The PDK used here is ASAP7 with modified .lib files: the timing, capacitance and power values were changed, while the .lef, .gds and wire RC files are unchanged. All results below are for the modified .lib, and differ from what the original PDK gives.

### src/rtl/mem_arbiter_pkg.sv
// Shared types and constants for the two-master memory arbiter.
package mem_arbiter_pkg;

    // Arbiter phases: idle contest, open slave transaction, one-cycle gap.
    typedef enum logic [1:0] {
        ST_IDLE     = 2'd0,
        ST_BUSY     = 2'd1,
        ST_COOLDOWN = 2'd2
    } arb_state_e;

    // Index of a master (two masters, so a single bit).
    typedef logic master_idx_t;

    // Read data returned to the granted master when the watchdog fires.
    localparam logic [31:0] ERR_DATA = 32'hDEADBEEF;

    // Width of the watchdog counter; covers the full 1..65535 limit range.
    localparam int unsigned WDOG_W = 16;

    // Round-robin pick: with both masters requesting the one that did not
    // win last time gets the slave; a lone requester always wins.
    function automatic master_idx_t pick_winner(input logic        sel0,
                                                input logic        sel1,
                                                input master_idx_t last);
        if (sel0 && sel1) begin
            return ~last;
        end
        return sel1 ? 1'b1 : 1'b0;
    endfunction

endpackage

### src/rtl/mem_arb_watchdog.sv
// Slave-ack watchdog: counts BUSY cycles without an ack and flags the cycle
// on which the TIMEOUT_CYCLES-th such cycle is reached. Only instantiated
// when MEM_ARBITER_TIMEOUT_EN is defined.
module mem_arb_watchdog
    import mem_arbiter_pkg::*;
#(
    parameter int unsigned TIMEOUT_CYCLES = 255
) (
    input  logic clk,
    input  logic reset_n_i,
    input  logic busy_i,
    input  logic ack_i,
    output logic expired_o
);

    // The count equals (BUSY cycle number - 1), so the limit is hit on the
    // TIMEOUT_CYCLES-th BUSY cycle when count == TIMEOUT_CYCLES - 1.
    localparam logic [WDOG_W-1:0] LIMIT_M1 = WDOG_W'(TIMEOUT_CYCLES - 1);

    logic [WDOG_W-1:0] count_q;
    logic [WDOG_W-1:0] count_d;

    assign expired_o = busy_i && (count_q == LIMIT_M1);

    // Next count: cleared outside BUSY, advances on every unacknowledged BUSY cycle.
    always_comb begin
        // NOTE: default assignment first so no path through this block can infer a latch.
        count_d = count_q;
        if (!busy_i) begin
            count_d = '0;
        end else if (!ack_i && !expired_o) begin
            count_d = count_q + 1'b1;
        end
    end

    // Counter register.
    always_ff @(posedge clk or negedge reset_n_i) begin
        if (!reset_n_i) begin
            count_q <= '0;
        end else begin
            // NOTE: non-blocking assignment for state so every flop samples pre-edge values.
            count_q <= count_d;
        end
    end

endmodule

### src/rtl/mem_arbiter.sv
// Two-master round-robin arbiter in front of a single memory slave.
// Optional feature: define MEM_ARBITER_TIMEOUT_EN to enable the slave-ack
// watchdog (timeout ack with err_o and 0xDEADBEEF read data). Without it
// err_o is tied low and a transaction waits for s_ack_i indefinitely.
module mem_arbiter
    import mem_arbiter_pkg::*;
#(
    parameter int unsigned TIMEOUT_CYCLES = 255
) (
    input  logic        clk,
    input  logic        reset_n_i,
    // master 0
    input  logic        m0_sel_i,
    input  logic [31:0] m0_addr_i,
    input  logic        m0_we_i,
    input  logic [3:0]  m0_wr_mask_i,
    input  logic [31:0] m0_data_i,
    output logic [31:0] m0_data_o,
    output logic        m0_ack_o,
    // master 1
    input  logic        m1_sel_i,
    input  logic [31:0] m1_addr_i,
    input  logic        m1_we_i,
    input  logic [3:0]  m1_wr_mask_i,
    input  logic [31:0] m1_data_i,
    output logic [31:0] m1_data_o,
    output logic        m1_ack_o,
    // shared slave
    output logic        s_sel_o,
    output logic [31:0] s_addr_o,
    output logic        s_we_o,
    output logic [3:0]  s_wr_mask_o,
    output logic [31:0] s_data_o,
    input  logic [31:0] s_data_i,
    input  logic        s_ack_i,
    // status
    output logic        grant_o,
    output logic        busy_o,
    output logic        err_o
);

    if (TIMEOUT_CYCLES < 1 || TIMEOUT_CYCLES > 65535) begin : g_bad_timeout
        $error("mem_arbiter: TIMEOUT_CYCLES must be within 1..65535");
    end

    arb_state_e  state_q;
    master_idx_t grant_q;

    logic        busy;
    logic        ack_ok;
    logic        timeout_hit;
    logic        txn_done;
    logic [31:0] rd_data;

    assign busy = (state_q == ST_BUSY);

    // A real slave ack always wins over a watchdog expiry in the same cycle.
    assign ack_ok = busy && s_ack_i;

`ifdef MEM_ARBITER_TIMEOUT_EN
    logic wdog_expired;

    mem_arb_watchdog #(
        .TIMEOUT_CYCLES (TIMEOUT_CYCLES)
    ) u_watchdog (
        .clk       (clk),
        .reset_n_i (reset_n_i),
        .busy_i    (busy),
        .ack_i     (s_ack_i),
        .expired_o (wdog_expired)
    );

    assign timeout_hit = wdog_expired && !s_ack_i;
`else
    assign timeout_hit = 1'b0;
`endif

    assign txn_done = ack_ok || timeout_hit;

    // Arbitration and transaction sequencing.
    always_ff @(posedge clk or negedge reset_n_i) begin
        if (!reset_n_i) begin
            // Grant resets to master 1 so master 0 wins the first contest.
            state_q <= ST_IDLE;
            grant_q <= 1'b1;
        end else begin
            case (state_q)
                ST_IDLE: begin
                    if (m0_sel_i || m1_sel_i) begin
                        grant_q <= pick_winner(m0_sel_i, m1_sel_i, grant_q);
                        state_q <= ST_BUSY;
                    end
                end
                ST_BUSY: begin
                    if (txn_done) begin
                        state_q <= ST_COOLDOWN;
                    end
                end
                // One dead cycle lets the acked master deassert its registered sel.
                ST_COOLDOWN: state_q <= ST_IDLE;
                default:     state_q <= ST_IDLE;
            endcase
        end
    end

    // Slave request: sel gated by BUSY, payload always muxed from the grant register.
    always_comb begin
        s_sel_o     = busy && (grant_q ? m1_sel_i : m0_sel_i);
        s_addr_o    = grant_q ? m1_addr_i    : m0_addr_i;
        s_we_o      = grant_q ? m1_we_i      : m0_we_i;
        s_wr_mask_o = grant_q ? m1_wr_mask_i : m0_wr_mask_i;
        s_data_o    = grant_q ? m1_data_i    : m0_data_i;
    end

    // Master responses: the ack passes straight through in the slave's ack
    // cycle, so it cannot be registered without adding a cycle of latency.
    always_comb begin
        m0_ack_o = txn_done && (grant_q == 1'b0);
        m1_ack_o = txn_done && (grant_q == 1'b1);
        rd_data  = timeout_hit ? ERR_DATA : s_data_i;
    end

    assign m0_data_o = rd_data;
    assign m1_data_o = rd_data;
    assign grant_o   = grant_q;
    assign busy_o    = busy;
    assign err_o     = timeout_hit;

endmodule
### config.mk
export PLATFORM = asap7
export DESIGN_NAME = mem_arbiter
export DESIGN_NICKNAME = d
export VERILOG_FILES = /design/src/rtl/mem_arbiter_pkg.sv /design/src/rtl/mem_arb_watchdog.sv /design/src/rtl/mem_arbiter.sv
export SDC_FILE = /design/constraint.sdc
export NUM_CORES = 1
export LEC_CHECK = 0
export BUFFER_PORTS_ARGS = -buffer_cell BUFx2_ASAP7_75t_R
export CAP_MARGIN = 40
export CORE_AREA = 1.5 1.5 10 10.2
export CORNER = TC
export CTS_BUF_LIST = BUFx2_ASAP7_75t_R BUFx4_ASAP7_75t_R BUFx8_ASAP7_75t_R
export DETAILED_ROUTE_END_ITERATION = 10
export DIE_AREA = 0 0 11.5 11.7
export PLACE_DENSITY = 0.88
export SYNTH_ARGS = -nofsm -noshare
export SYNTH_HDL_FRONTEND = slang
export SYNTH_HIERARCHICAL = 1
export SYNTH_MINIMUM_KEEP_SIZE = 0
export SYNTH_SLANG_ARGS = --single-unit
export TC_NLDM_LIB_FILES = /design/modified/asap7sc7p5t_AO_RVT_TT_nldm_211120.lib /design/modified/asap7sc7p5t_INVBUF_RVT_TT_nldm_220122.lib /design/modified/asap7sc7p5t_OA_RVT_TT_nldm_211120.lib /design/modified/asap7sc7p5t_SIMPLE_RVT_TT_nldm_211120.lib /design/modified/asap7sc7p5t_SEQ_RVT_TT_nldm_220123.lib
### constraint.sdc
# times in ps, capacitances in fF
create_clock -name clk -period 410 [get_ports clk]
set_input_delay 41 -clock clk [delete_from_list [all_inputs] [get_ports clk]]
set_output_delay 41 -clock clk [all_outputs]
set_load 3 [all_outputs]
### asap7_excerpts/config.mk
# Some lines of asap7/config.mk
# A value set with ?= is a default, which the design's own settings replace.
export DONT_USE_CELLS          = *x1p*_ASAP7* *xp*_ASAP7*
export DONT_USE_CELLS          += SDF* ICG*
export MIN_ROUTING_LAYER       ?= M2
export MIN_CLK_ROUTING_LAYER   ?= M4
export MAX_ROUTING_LAYER       ?= M7
### asap7_excerpts/tech.lef
# Some lines of asap7/lef/asap7_tech_1x_201209.lef
LAYER M2
  TYPE ROUTING ;
  DIRECTION HORIZONTAL ;
  WIDTH 0.018 ;
  PITCH 0.045 0.036 ;
END M2
LAYER M3
  TYPE ROUTING ;
  DIRECTION VERTICAL ;
  PITCH 0.036 ;
  WIDTH 0.018 ;
END M3
LAYER M4
  TYPE ROUTING ;
  DIRECTION HORIZONTAL ;
  PITCH 0.048 ;
  WIDTH 0.024 ;
END M4
LAYER M5
  TYPE ROUTING ;
  DIRECTION VERTICAL ;
  PITCH 0.048 ;
  WIDTH 0.024 ;
END M5
LAYER M6
  TYPE ROUTING ;
  DIRECTION HORIZONTAL ;
  PITCH 0.064 ;
  WIDTH 0.032 ;
END M6
LAYER M7
  TYPE ROUTING ;
  DIRECTION VERTICAL ;
  PITCH 0.064 ;
  WIDTH 0.032 ;
  TYPE ROUTING ;
  DIRECTION VERTICAL ;
END M7
# Some lines of asap7/lef/asap7sc7p5t_28_R_1x_220121a.lef
SITE asap7sc7p5t
  CLASS CORE ;
  SIZE 0.054 BY 0.270 ;
END asap7sc7p5t
### asap7_excerpts/setRC.tcl
# Some lines of asap7/setRC.tcl
# Resistance in kohm and capacitance in fF, per um of wire. Final timing uses extracted values instead.
set_layer_rc -layer M2 -resistance 4.62311E-02 -capacitance 1.84542E-01
set_layer_rc -layer M3 -resistance 3.63251E-02 -capacitance 1.53955E-01
set_layer_rc -layer M4 -resistance 2.03083E-02 -capacitance 1.89434E-01
set_layer_rc -layer M5 -resistance 1.93005E-02 -capacitance 1.71593E-01
set_layer_rc -layer M6 -resistance 1.18619E-02 -capacitance 1.76146E-01
set_layer_rc -layer M7 -resistance 1.25311E-02 -capacitance 1.47030E-01
set_wire_rc -signal -resistance 3.23151E-02 -capacitance 1.73323E-01
set_wire_rc -clock -resistance 5.13971E-02 -capacitance 1.44549E-01
### asap7_excerpts/modified/cells.lib
/* modified .lib (not the original values) */
/* An excerpt, not the whole library; the values are the modified ones that the flow read. It holds,
   for a selection of cell families, the type with the most total area after synthesis (run 1). Some
   cells of the worst setup path after synthesis (run 1) are included. Delay tables are given for
   some arcs of that path, cut to the rows and columns near its slews and loads. Of an arc's
   conditions, only those that set its delay on the path are kept. Further tables are examples, with
   their first few index points only. All files have the units and conditions of the first. Other
   cells, attributes and tables are omitted. */
/* /design/modified/asap7sc7p5t_AO_RVT_TT_nldm_211120.lib (modified) */
library (asap7sc7p5t_AO_RVT_TT_nldm_211120) {
  delay_model : table_lookup;
  capacitive_load_unit (1,ff);
  leakage_power_unit : "1pW";
  time_unit : "1ps";
  voltage_unit : "1V";
  nom_voltage : 0.7;
  lu_table_template (delay_template_7x7_x1) {
    variable_1 : input_net_transition;
    variable_2 : total_output_net_capacitance;
  }
  power_lut_template (power_template_7x7_x1) {
    variable_1 : input_transition_time;
    variable_2 : total_output_net_capacitance;
  }
  cell (AO21x2_ASAP7_75t_R) {
    area : 0.10206;
    leakage_power () {
      value : 109.011;
    }
    pin (Y) {
      direction : output;
      function : "(A1 * A2) + (B)";
      timing () {
        related_pin : "B";
        timing_sense : positive_unate;
        timing_type : combinational;
        when : "(!A1 * A2)";
        cell_fall (delay_template_7x7_x1) {
          index_1 ("5, 10, 20");
          index_2 ("2.88, 5.76");
          values ( \
            "25.9684, 31.1473", \
            "27.1012, 32.2783", \
            "29.4267, 34.6061" \
          );
        }
      }
      internal_power () {
        related_pin : "B";
        when : "(!A1 * !A2)";
        rise_power (power_template_7x7_x1) {
          index_1 ("5, 10, 20");
          index_2 ("1.44, 2.88, 5.76");
          values ( \
            "0.119988, 0.125961, 0.13131", \
            "0.117429, 0.123123, 0.128722", \
            "0.113195, 0.117055, 0.122007" \
          );
        }
      }
    }
    pin (A1) {
      direction : input;
      capacitance : 0.528522;
    }
    pin (A2) {
      direction : input;
      capacitance : 0.54321;
    }
    pin (B) {
      direction : input;
      capacitance : 0.543824;
    }
  }
}
/* /design/modified/asap7sc7p5t_INVBUF_RVT_TT_nldm_220122.lib (modified) */
library (asap7sc7p5t_INVBUF_RVT_TT_nldm_211120) {
  lu_table_template (delay_template_7x7_x1) {
    variable_1 : input_net_transition;
    variable_2 : total_output_net_capacitance;
  }
  power_lut_template (power_template_7x7_x1) {
    variable_1 : input_transition_time;
    variable_2 : total_output_net_capacitance;
  }
  cell (BUFx12f_ASAP7_75t_R) {
    area : 0.26244;
    pin (Y) {
      direction : output;
      function : "A";
      timing () {
        related_pin : "A";
        timing_sense : positive_unate;
        timing_type : combinational;
        cell_fall (delay_template_7x7_x1) {
          index_1 ("40, 80, 160");
          index_2 ("11.52, 23.04, 46.08");
          values ( \
            "30.6254, 34.7444, 41.9464", \
            "39.161, 43.4652, 50.8674", \
            "50.8172, 55.5246, 63.1585" \
          );
        }
      }
    }
    pin (A) {
      direction : input;
      capacitance : 2.97546;
    }
  }
  cell (BUFx2_ASAP7_75t_R) {
    area : 0.0729;
    leakage_power () {
      value : 130.969;
    }
    pin (Y) {
      direction : output;
      function : "A";
      internal_power () {
        related_pin : "A";
        rise_power (power_template_7x7_x1) {
          index_1 ("5, 10");
          index_2 ("1.44, 2.88, 5.76");
          values ( \
            "0.0921103, 0.0965151, 0.100493", \
            "0.0901784, 0.0942176, 0.098722" \
          );
        }
      }
    }
    pin (A) {
      direction : input;
      capacitance : 0.678534;
    }
  }
  cell (BUFx6f_ASAP7_75t_R) {
    area : 0.1458;
    pin (Y) {
      direction : output;
      function : "A";
      timing () {
        related_pin : "A";
        timing_sense : positive_unate;
        timing_type : combinational;
        cell_fall (delay_template_7x7_x1) {
          index_1 ("5, 10, 20");
          index_2 ("2.88, 5.76, 11.52");
          values ( \
            "16.1729, 18.4664, 22.3014", \
            "18.0395, 20.3349, 24.1777", \
            "21.6856, 23.9485, 27.7916" \
          );
        }
      }
    }
    pin (A) {
      direction : input;
      capacitance : 1.52764;
    }
  }
  cell (INVx11_ASAP7_75t_R) {
    area : 0.18954;
    leakage_power () {
      value : 450.198;
    }
    pin (Y) {
      direction : output;
      function : "!A";
      timing () {
        related_pin : "A";
        timing_sense : negative_unate;
        timing_type : combinational;
        cell_rise (delay_template_7x7_x1) {
          index_1 ("5, 10");
          index_2 ("5.76, 11.52, 23.04");
          values ( \
            "6.46729, 8.7411, 13.1955", \
            "8.1874, 10.552, 14.9558" \
          );
        }
      }
    }
    pin (A) {
      direction : input;
      capacitance : 8.16935;
    }
  }
}
/* /design/modified/asap7sc7p5t_OA_RVT_TT_nldm_211120.lib (modified) */
library (asap7sc7p5t_OA_RVT_TT_nldm_211120) {
  lu_table_template (delay_template_7x7_x1) {
    variable_1 : input_net_transition;
    variable_2 : total_output_net_capacitance;
  }
  cell (OA211x2_ASAP7_75t_R) {
    area : 0.11664;
    leakage_power () {
      value : 145.77;
    }
    pin (Y) {
      direction : output;
      function : "(A1 * B * C) + (A2 * B * C)";
      timing () {
        related_pin : "A1";
        timing_sense : positive_unate;
        timing_type : combinational;
        cell_rise (delay_template_7x7_x1) {
          index_1 ("5, 10, 20");
          index_2 ("1.44, 2.88");
          values ( \
            "29.1751, 33.8182", \
            "30.7377, 35.3866", \
            "34.1702, 38.8023" \
          );
        }
      }
    }
    pin (A1) {
      direction : input;
      capacitance : 0.556425;
    }
    pin (A2) {
      direction : input;
      capacitance : 0.589275;
    }
    pin (B) {
      direction : input;
      capacitance : 0.448946;
    }
    pin (C) {
      direction : input;
      capacitance : 0.461078;
    }
  }
}
/* /design/modified/asap7sc7p5t_SIMPLE_RVT_TT_nldm_211120.lib (modified) */
library (asap7sc7p5t_SIMPLE_RVT_TT_nldm_211120) {
  lu_table_template (delay_template_7x7_x1) {
    variable_1 : input_net_transition;
    variable_2 : total_output_net_capacitance;
  }
  power_lut_template (power_template_7x7_x1) {
    variable_1 : input_transition_time;
    variable_2 : total_output_net_capacitance;
  }
  cell (AND2x2_ASAP7_75t_R) {
    area : 0.08748;
    leakage_power () {
      value : 149.786;
    }
    pin (Y) {
      direction : output;
      function : "(A * B)";
      timing () {
        related_pin : "A";
        timing_sense : positive_unate;
        timing_type : combinational;
        cell_fall (delay_template_7x7_x1) {
          index_1 ("5, 10, 20, 40");
          index_2 ("1.44, 2.88");
          values ( \
            "12.9947, 15.0305", \
            "14.1213, 16.2199", \
            "16.5227, 18.5455", \
            "20.8391, 22.9201" \
          );
        }
      }
      internal_power () {
        related_pin : "B";
        rise_power (power_template_7x7_x1) {
          index_1 ("5, 10, 20");
          index_2 ("1.44, 2.88, 5.76");
          values ( \
            "0.0945524, 0.098833, 0.103216", \
            "0.0927261, 0.0969597, 0.101443", \
            "0.0894364, 0.0918934, 0.0958036" \
          );
        }
      }
    }
    pin (A) {
      direction : input;
      capacitance : 0.502659;
    }
    pin (B) {
      direction : input;
      capacitance : 0.547375;
    }
  }
  cell (NAND3x1_ASAP7_75t_R) {
    area : 0.16038;
    leakage_power () {
      value : 126.345;
    }
    pin (Y) {
      direction : output;
      function : "(!A) + (!B) + (!C)";
      timing () {
        related_pin : "A";
        timing_sense : negative_unate;
        timing_type : combinational;
        cell_rise (delay_template_7x7_x1) {
          index_1 ("5, 10, 20");
          index_2 ("0.72, 1.44, 2.88");
          values ( \
            "7.28974, 9.684, 14.1489", \
            "8.51872, 10.9267, 15.4037", \
            "11.035, 13.5313, 17.9428" \
          );
        }
      }
    }
    pin (A) {
      direction : input;
      capacitance : 1.61698;
    }
    pin (B) {
      direction : input;
      capacitance : 1.57541;
    }
    pin (C) {
      direction : input;
      capacitance : 1.51;
    }
  }
  cell (OR3x1_ASAP7_75t_R) {
    area : 0.08748;
    leakage_power () {
      value : 114.592;
    }
    pin (Y) {
      direction : output;
      function : "(A) + (B) + (C)";
      timing () {
        related_pin : "A";
        timing_sense : positive_unate;
        timing_type : combinational;
        cell_rise (delay_template_7x7_x1) {
          index_1 ("5, 10");
          index_2 ("0.72, 1.44");
          values ( \
            "10.5107, 12.9284", \
            "11.8345, 14.2476" \
          );
        }
      }
    }
    pin (A) {
      direction : input;
      capacitance : 0.550103;
    }
    pin (B) {
      direction : input;
      capacitance : 0.514348;
    }
    pin (C) {
      direction : input;
      capacitance : 0.514614;
    }
  }
  cell (TIEHIx1_ASAP7_75t_R) {
    area : 0.04374;
    leakage_power () {
      value : 0.771613;
    }
    pin (H) {
      direction : output;
      function : "1";
    }
  }
}
/* /design/modified/asap7sc7p5t_SEQ_RVT_TT_nldm_220123.lib (modified) */
library (asap7sc7p5t_SEQ_RVT_TT_nldm_220123) {
  lu_table_template (delay_template_7x7) {
    variable_1 : input_net_transition;
    variable_2 : total_output_net_capacitance;
  }
  cell (DFFASRHQNx1_ASAP7_75t_R) {
    area : 0.37908;
    leakage_power () {
      value : 328.953;
    }
    pin (QN) {
      direction : output;
      function : "IQN";
      timing () {
        related_pin : "CLK";
        timing_sense : non_unate;
        timing_type : rising_edge;
        cell_fall (delay_template_7x7) {
          index_1 ("5, 10");
          index_2 ("2.88, 5.76");
          values ( \
            "70.5769, 84.6776", \
            "72.3927, 86.4932" \
          );
        }
      }
    }
    pin (CLK) {
      direction : input;
      capacitance : 0.398093;
    }
    pin (D) {
      direction : input;
      capacitance : 0.483044;
    }
    pin (RESETN) {
      direction : input;
      capacitance : 0.636219;
    }
    pin (SETN) {
      direction : input;
      capacitance : 0.928327;
    }
    ff (IQN,IQNN) {
      clear : "!SETN";
      clocked_on : "CLK";
      next_state : "!D";
      preset : "!RESETN";
    }
  }
}
The following results are with the modified .lib, not the original.
# Word-level counts from Yosys, hierarchy flattened
# Index checks and enable logic that the tools add are counted.
[totals]
reg_bits = 3
input_bits = 175
out_inout_bits = 139
word_cells = 29
[op_classes]
eq_ne = 3
muxes = 14
bitwise_logic = 1
reduce_logical = 9
[op_table]
columns = ["cell", "n"]
rows = [
  ["2-to-1 mux 32 bit", 2],
  ["2-to-1 mux 1 bit", 8],
  ["logical AND 1 bit", 5],
  ["2-to-1 mux 2 bit", 2],
  ["2-to-1 mux 4 bit", 1],
  ["one-hot mux 2 bit (2 select lines)", 1],
  ["AND reduction 2 bit", 2],
  ["== test 2 x 1 -> 1 bit, second input constant", 1],
  ["zero test 2 bit", 1],
  ["inequality test 2 x 1 -> 1 bit, second input constant", 1],
  ["inequality test 2 bit, second input constant", 1],
  ["logical OR 1 bit", 1],
  ["inverter 1 bit", 1],
]

# Logic depth before layout (Yosys ltp)
# Gate-level depths: netlist (run 1).
[logic_depth]
ltp_word = 5
depth_mapped = 4
mapped_depth_nobuf = 3

# Worst setup path after synthesis (run 1)
# OpenSTA, ideal clock, no wires.
[synth_path]
kind = "register to output"
start = "register grant_q (netlist: grant_o)"
end = "output port s_addr_o[0]"
arrival_ps = 164.9
required_time_ps = 369.0
path_slack_ps = 204.1
path_stages_with_launch = 5
n_path_buf = 2
cell_sequence = "DFFASRHQNx1 -> BUFx12f -> BUFx6f -> AND2x2 -> AO21x2"
[synth_between]
elab_chain_len = 1
[synth_rtl]
columns = ["item", "line_no", "text"]
rows = [
  ["from (decl)", "mem_arbiter.sv:47", "master_idx_t grant_q;"],
  ["from (signal assigned)", "mem_arbiter.sv:90", "grant_q <= pick_winner(m0_sel_i, m1_sel_i, grant_q);"],
  ["2-to-1 mux 32 bit", "mem_arbiter.sv:109", "s_addr_o = grant_q ? m1_addr_i : m0_addr_i;"],
  ["to (decl)", "mem_arbiter.sv:30", "output logic [31:0] s_addr_o,"],
]
# Every way passes these cells.

# Worst setup path in the final report (run 1)
[layout_path]
start = "register grant_q (netlist: grant_o)"
end = "output port s_data_o[9]"
[layout_between]
elab_chain_len = 1
[layout_rtl]
columns = ["item", "line_no", "text"]
rows = [
  ["2-to-1 mux 32 bit", "mem_arbiter.sv:112", "s_data_o = grant_q ? m1_data_i : m0_data_i;"],
  ["to (decl)", "mem_arbiter.sv:33", "output logic [31:0] s_data_o,"],
]
# Every way passes these cells.

# Use of the excerpt's cells after synthesis (run 1)
[synth_cells_by_type]
columns = ["cell", "n", "area_um2"]
rows = [
  ["AO21x2", 69, 7.042],
  ["AND2x2", 74, 6.474],
  ["BUFx2", 65, 4.738],
  ["BUFx6f", 13, 1.895],
  ["DFFASRHQNx1", 3, 1.137],
  ["BUFx12f", 2, 0.525],
  ["INVx11", 1, 0.190],
  ["NAND3x1", 1, 0.160],
  ["OA211x2", 1, 0.117],
  ["OR3x1", 1, 0.087],
  ["TIEHIx1", 1, 0.044],
  ["types not in the excerpt (5)", 7, 0.510],
  ["total", 238, 22.920],
]

# Cell delays on the worst setup path before layout (run 1)
# OpenSTA, ideal clock, no wires.
[synth_launch]
kind = "register to output"
launch_clock_arrival_ps = 0.0
[synth_path_arcs]
columns = ["cell", "arc", "edge_in_out", "input_transition_ps", "output_load_fF", "cell_delay_ps"]
rows = [
  ["DFFASRHQNx1", "CLK to QN", "rise to fall", 0.0, 2.97, 69.2],
  ["BUFx12f", "A to Y", "fall to fall", 40.7, 19.96, 33.8],
  ["BUFx6f", "A to Y", "fall to fall", 18.8, 4.89, 22.8],
  ["AND2x2", "A to Y", "fall to fall", 10.6, 0.54, 13.0],
  ["AO21x2", "B to Y", "fall to fall", 4.6, 3.00, 26.1],
]
[synth_path_end]
arrival_ps = 164.9
required_time_ps = 369.0
path_slack_ps = 204.1

The following results are with the modified .lib, not the original.
==> results.yml, run 1 <==
placement:
  finalWeightedCongestion: 0.552
  placedCellCount: 440
  place.detailed.hpwl_um: 826
  dpl-instance-area_sq_um: 33.6
  io_buffers: 216
  worst_slack_at_placement_ps: 129
sta:
  setup_slack_ps: 88.7
  rsz0062_at_grt: "no"
  slew_margin_rel_pct: 66.6
  timing_worst_slew_pin_value_ps: 107
  setup_viol_count_final: 0
  maxSlewViolCount: 0
  maxClockFrequency_ghz: 3.11
  hold-worst-slack_ps: 11.1
  timing.clock.skew_ps: 1.50
  hold_viol_final: 0
  final.setup.tns_ps: 0
  final_period_utilization_pct: 78.4
  crit_path_time_final_ps: 321
detailed_routing:
  totalWireLength_um: 917
  wl_cell_um: 2.06
  num_vias: 2627
  drt_first_pass_iters: 2
  drc_violation_count_after_routing: 0
  detailedRoute.firstIterationViolations: 52
  antenna_violating_nets_post_route: 0
  vias_per_cell: 5.90
layout:
  utilization_of_the_core_after_routing_pct: 47.8
  antennaDiodeCount: 0
  stdcell_count: 445
  num-nets-final: 559
  layout.cell_area.non_filler_sq_um: 33.9
  drive_above_1_share_pct: 96.3
  fillCellCount: 361
  area.growth.synth_to_final_pct: 48.1
setup_path:
  crit_path_end_kind: "primary output"
  r2r-start: "grant_o"
  critical_path_required_ps: 369
  worstPathMaxFanout: 35
  critical_setup_path_class: "flip-flop to primary output"
  crit_path_start: "grant_o"
  worst-r2r-cell-count: 3
  cp.arrival_ps: 280
  setup.worst_path.start_class: "flip-flop"
clock_network:
  cts_sinks: 3
  tritoncts_clock_tree: "done"
  cts_post_setup_buffers_inserted: 0
  cts_bufs_inserted: 3
  htree_num_levels: 1
  cts_root_buffer: "BUFx2_ASAP7_75t_R"
  cts_hold_repair.buffers: 1
  clkTransAtPathRegs_ps: 10
  clk_path_buf_depth: 2
  clk_latency_ps: 36
  cts.repair.resized: 0
synthesis:
  mappedNetlistArea_sq_um: 22.9
  synthDistinctLibCells: 16
  synth_sequential_area_ratio_pct: 4.96
  yosys_warnings: 32
  postSynthRegisterBits: 3
  netlist_instances: 238
  avgSynthCellArea_sq_um: 0.0963
global_route:
  global_route_wire_length_before_repair_um: 1370
  gr-usage-all-layers_pct: 7.74
  grt_start_max_net_pins: 74
  first_global_vias: 2682
  grt_remaining_overflow: 0
pwr:
  share_seq_of_total_power_pct: 4.5
  cell_leakage_power_nw: 26.7
  comb_power_share_pct: 92.9
  netSwitchingPower_mw: 0.232
  p_int_mw: 0.151
  design_power_total_mw: 0.382
  power_density_nw_per_um2: 11300
  ir_drop_mv: 3.14
  p_sw_share_pct: 60.6
  p_clk_share_pct: 2.6
floorplanning:
  die_area_sq_um: 135
  core_area_sq_um: 71.0
  fp.dieW_um: 11.5
  floorplan.io_pins: 314
  initial_utilization_pct: 32.3
  floorplan.rows: 31
  die_h_um: 11.7
worst_hold_path:
  hold_wc_path_type: "input port to asynchronous set/reset pin"
run:
  max_cap_viol_count: 0
outcome:
  outcome: "complete, no violations"
power groups by stage:
stage	Combinational (mW)	Sequential, mW	Clock, mW
after floorplan	0.313	0.0131	0
after global placement	0.356	0.0172	0
after detailed placement	0.360	0.0174	0
after CTS	0.361	0.0173	0.0100
after global routing	0.375	0.0176	0.0107
final	0.355	0.0173	0.00981
worst max-delay path, stage by stage (launching register included):
cell and delay, ps:
DFFASRHQNx1_ASAP7_75t_R 102, BUFx3_ASAP7_75t_R 59, AND2x2_ASAP7_75t_R 25, AO21x2_ASAP7_75t_R 22, BUFx2_ASAP7_75t_R 25
path summary, 6_finish.rpt:
kind / slack [ps] / endpoint
max: 89 / s_data_o[9]
min: 11 / state_q[0]
max reg2reg: 182 / grant_o
min reg2reg: 78 / state_q[1]
max in group asynchronous: 375 / grant_o
min in group clk: 22 / state_q[1]
state kept, by name (all words and copies together) (netlist names):
| name | flops |
|---|---|
| state_q | 2 |
| grant_o | 1 |
area by class of cell:
type	count	area, sq um	share of cell area [%]
clock buffers	4	0.292	0.859
inverters	3	0.277	0.816
multi-input cells	150	14.3	42.0
flip-flops and latches	3	1.14	3.35
well taps	62	1.81	5.33
tie cells	4	0.175	0.515
repair buffers	219	16.0	47.1
placed cells by master, fill, tap and decap left out:
| cell type | synthesis | final |
|---|---|---|
| AND2x2_ASAP7_75t_R | 74 | 74 |
| AND3x1_ASAP7_75t_R | 1 | 1 |
| AND4x2_ASAP7_75t_R | 1 | 1 |
| AO21x1_ASAP7_75t_R | 2 | 2 |
| AO21x2_ASAP7_75t_R | 69 | 69 |
| BUFx2_ASAP7_75t_R | 65 | 221 |
| BUFx3_ASAP7_75t_R | 0 | 2 |
| DFFASRHQNx1_ASAP7_75t_R | 3 | 3 |
| INVx1_ASAP7_75t_R | 2 | 2 |
| INVx11_ASAP7_75t_R | 1 | 1 |
| NAND3x1_ASAP7_75t_R | 1 | 1 |
| OA211x2_ASAP7_75t_R | 1 | 1 |
| OR3x1_ASAP7_75t_R | 1 | 1 |
| TIEHIx1_ASAP7_75t_R | 1 | 3 |
| TIELOx1_ASAP7_75t_R | 1 | 1 |
synthesized netlist by cell type, drive strengths merged:
library cell,count,area [sq um]
BUF,80,7.16
AO21,71,7.22
NAND3,1,0.160
OA211,1,0.117
DFFASRHQN,3,1.14
INV,3,0.277
AND4,1,0.117
AND2,74,6.47
OR3,1,0.0875
TIEHI,1,0.0437
AND3,1,0.0875
TIELO,1,0.0437
per-layer routing:
layer | vias up | wire (um) | global-route usage, %
M1 | 992 | - | -
M2 | 1173 | 286 | 14.2
M3 | 251 | 329 | 12.9
M4 | 161 | 139 | 4.68
M5 | 44 | 146 | 6.13
M6 | 6 | 14 | 1.29
M7 | - | 0 | 0
logic make-up (layout without fill, tap and decap cells):
| kind of cell | count (synthesis) | in the layout | share of synthesized area [%] |
|---|---|---|---|
| other cells | 2 | 4 | 0.382 |
| compound gates | 72 | 72 | 32.0 |
| simple gates | 78 | 78 | 30.2 |
| buf+inv | 83 | 226 | 32.4 |
| flops | 3 | 3 | 4.96 |
Note: power is estimated with default switching activity, not from simulation.
==> run 2, diff against run 1 <==
Settings changed: ABC_AREA from default to 1, CORE_AREA 1.5 1.5 10 10.2 to 1.5 1.5 10.7 10.9, DIE_AREA 0 0 11.5 11.7 to 0 0 12.2 12.4, PLACE_DENSITY 0.88 to 0.79.
Clock period 410 ps to 260 ps, I/O delays scaled along.
The following results are with the modified .lib, not the original.
==> run 2 against run 1 <==
Net effect: the run now ends with negative setup slack unresolved; synthesized area down 3.9%; register-to-register slack worse by 120 ps; clock power up 59%; design area up 6.0%; first-iteration DRC count down 69%; critical endpoint is now s_data_o[18].
==> results.yml, run 2 <==
pwr:
  p_sw_share_pct: 59.2
  cell_leakage_power_nw: 30.6
  power_density_nw_per_um2: 18400
  ir_drop_mv: 4.26
  share_seq_of_total_power_pct: 3.7
  p_clk_share_pct: 2.4
  p_int_mw: 0.270
  comb_power_share_pct: 93.9
  netSwitchingPower_mw: 0.392
clock_network:
  cts_sinks: 3
  clk_latency_ps: 36
  clk_path_buf_depth: 2
  htree_num_levels: 1
  cts_root_buffer: "BUFx2_ASAP7_75t_R"
  cts_bufs_inserted: 3
  tritoncts_clock_tree: "done"
  clkTransAtPathRegs_ps: 10
detailed_routing:
  detail_route.wirelength.m2_um: 287
  drt_first_pass_iters: 2
  totalWireLength_um: 939
  m3RoutedLength_um: 351
  detailedRoute.firstIterationViolations: 16
  wl_cell_um: 2.04
  vias_per_cell: 5.66
  drc_violation_count_after_routing: 0
  wl_m4_um: 159
  num_vias: 2603
  antenna_violating_nets_post_route: 0
sta:
  crit_path_time_final_ps: 264
  setup_slack_ps: -4.27
  slew_margin_rel_pct: 79.7
  hold_viol_final: 0
  setup_viol_count_final: 24
  timing_worst_slew_pin_value_ps: 65.0
  rsz0062_at_grt: "yes"
  final_period_utilization_pct: 102
  maxSlewViolCount: 0
  timing.clock.skew_ps: 0.757
  maxClockFrequency_ghz: 3.78
run:
  max_cap_viol_count: 0
layout:
  antennaDiodeCount: 0
  drive_above_1_share_pct: 88.3
  largest_register: "state_q"
  fillCellCount: 451
  area.growth.synth_to_final_pct: 63.4
  layout.cells.most_common: "BUFx2_ASAP7_75t_R"
  largest_register_ff_count: 2
  layout.cell_area.non_filler_sq_um: 36.0
  layout.cells.most_common_list: "199 x BUFx2_ASAP7_75t_R, 73 x AND2x2_ASAP7_75t_R, 45 x AO21x2_ASAP7_75t_R, 24 x AO21x1_ASAP7_75t_R, 18 x BUFx6f_ASAP7_75t_R"
  num-nets-final: 568
setup_path:
  cp_cell_sequence: "BUFx6f, AND2x2, AO21x2, BUFx2"
  worst-r2r-setup-slack_ps: 67
  number_of_buffer_and_inverter_instances_along_the_worst_setup_path: 2
  crit_path_start: "grant_o"
  setup.worst_path.start_class: "flip-flop"
  critical_path_depth: 4
  r2r-start: "grant_o"
  slowest_delay_ps: 85
  worst-r2r-cell-count: 4
  crit_path_end_kind: "primary output"
  timing.rr.end: "grant_o"
  cp.arrival_ps: 238
  worstPathMaxFanout: 37
  cp_slowest_cell: "DFFASRHQNx1_ASAP7_75t_R"
  critical_setup_path_class: "flip-flop to primary output"
  critical_path_required_ps: 234
  cp_top_family: "flip-flops"
synthesis:
  yosysTopAreaCellShare_pct: 29.0
  synthDistinctLibCells: 16
  avgSynthCellArea_sq_um: 0.0906
  mappedNetlistArea_sq_um: 22.0
  postSynthRegisterBits: 3
  yosys.area.top_type: "AND2x2_ASAP7_75t_R"
  synth_area_leaders: "AND2x2_ASAP7_75t_R 29%, BUFx2_ASAP7_75t_R 24%, AO21x2_ASAP7_75t_R 21%"
  yosys_warnings: 32
  synth_sequential_area_ratio_pct: 5.17
  ys.flop_type: "DFFASRHQNx1_ASAP7_75t_R"
  synthMostInstantiatedCell: "AND2x2_ASAP7_75t_R"
  post_synth_top_cells: "73 x AND2x2_ASAP7_75t_R, 72 x BUFx2_ASAP7_75t_R, 45 x AO21x2_ASAP7_75t_R"
  ys_async_sr_fraction_pct: 100
  netlist_instances: 243
global_route:
  gr-usage-all-layers_pct: 6.80
  grt_remaining_overflow: 0
  first_global_vias: 2616
  global_route_wire_length_before_repair_um: 1330
  grt_start_max_net_pins: 46
floorplanning:
  floorplan.rows: 34
  core_area_sq_um: 84.3
  die_area_sq_um: 151
  floorplan.io_pins: 314
  initial_utilization_pct: 26.1
  fp.dieW_um: 12.2
  die_h_um: 12.4
outcome:
  outcome: "complete, but fails checks"
  violations: "negative setup slack"
placement:
  worst_slack_at_placement_ps: 31.3
  dpl-instance-area_sq_um: 33.8
  place.detailed.hpwl_um: 835
  io_buffers: 216
  finalWeightedCongestion: 0.563
worst_hold_path:
  worstHoldEndpoint: "state_q[1]"
  hold_wc_path_type: "input port to flip-flop"
  hold_path_depth: 2
  min_from: "s_ack_i"
-- run 2: cell families (layout without fill, tap and decap cells) --
| family | Yosys count | in the layout | synth area share (%) |
|---|---|---|---|
| other | 2 | 4 | 0.397 |
| buffers and inverters | 85 | 232 | 30.5 |
| flip-flops | 3 | 3 | 5.17 |
| AO/OA/AOI/OAI | 70 | 70 | 30.9 |
| AND/OR/NAND/NOR | 83 | 83 | 33.0 |
-- run 2: area by class of cell --
type                            count  area (sq um)  area share (%)
Sequential cell                     3          1.14            3.16
Timing Repair Buffer              223          18.1            50.2
Tie cell                            4         0.175           0.486
Tap cell                           68          1.98            5.51
Multi-Input combinational cell    153          14.1            39.1
Inverter                            5         0.248           0.689
Clock buffer                        4         0.292           0.811
-- run 2: per-stage QoR --
step           utilization, %  power, mW  std cells  hold WS (ps)  setup TNS, ps
5_1_grt                  42.7      0.697        460          6.82           -427
3_5_place_dp             40.1      0.602        453          18.7              0
2_1_floorplan               -      0.489        245         -2.00              0
3_3_place_gp             40.1      0.596        453          18.6              0
4_1_cts                  40.7      0.622        459          6.05          -83.8
6_report                 42.7      0.662        460          6.70          -57.7
-- run 2: power groups by stage --
stage,sequential [mW],combinational [mW],clock (mW)
5_1_grt,0.0253,0.655,0.0167
2_1_floorplan,0.0261,0.463,0
3_5_place_dp,0.0236,0.578,0
3_3_place_gp,0.0232,0.573,0
4_1_cts,0.0235,0.583,0.0158
6_report,0.0247,0.622,0.0156
-- run 2: worst reg2reg max path: stages, from the launching register on --
cell and delay [ps]:
DFFASRHQNx1_ASAP7_75t_R 85, INVx3_ASAP7_75t_R 32, BUFx6f_ASAP7_75t_R 35, AOI21x1_ASAP7_75t_R 15
NOR2x1_ASAP7_75t_R 10
-- run 2: how the worst max path moves through the flow --
| stage | endpoint | slack, ps |
|---|---|---|
| 4_1_cts | s_data_o[13] | -3 |
| 3_5_place_dp | s_data_o[13] | 31 |
| 6_report | s_data_o[18] | -4 |
| 5_1_grt | s_sel_o | -13 |
| 3_3_place_gp | s_data_o[13] | 31 |
| 2_1_floorplan | s_addr_o[15] | 48 |
-- run 2: per-layer routing --
layer  part of all wire, %  global-route usage [%]  vias up
M3                      37                    11.8      272
M7                       0                       0        -
M6                    0.96                   0.817        2
M5                      14                    4.55       38
M4                      17                    4.95      173
M2                      31                    12.1     1110
M1                       -                       -     1008
-- run 2: repair_timing --
action / 4_1_cts / 5_1_grt
setup buffers: 0 / 0
setup endpoints to repair: 69 / 69
gates resized for setup: 5 / 47
gates cloned: 0 / 1
hold buffers: 2 / 0
pin swaps: 0 / 2
hold endpoints to repair: 3 / 0
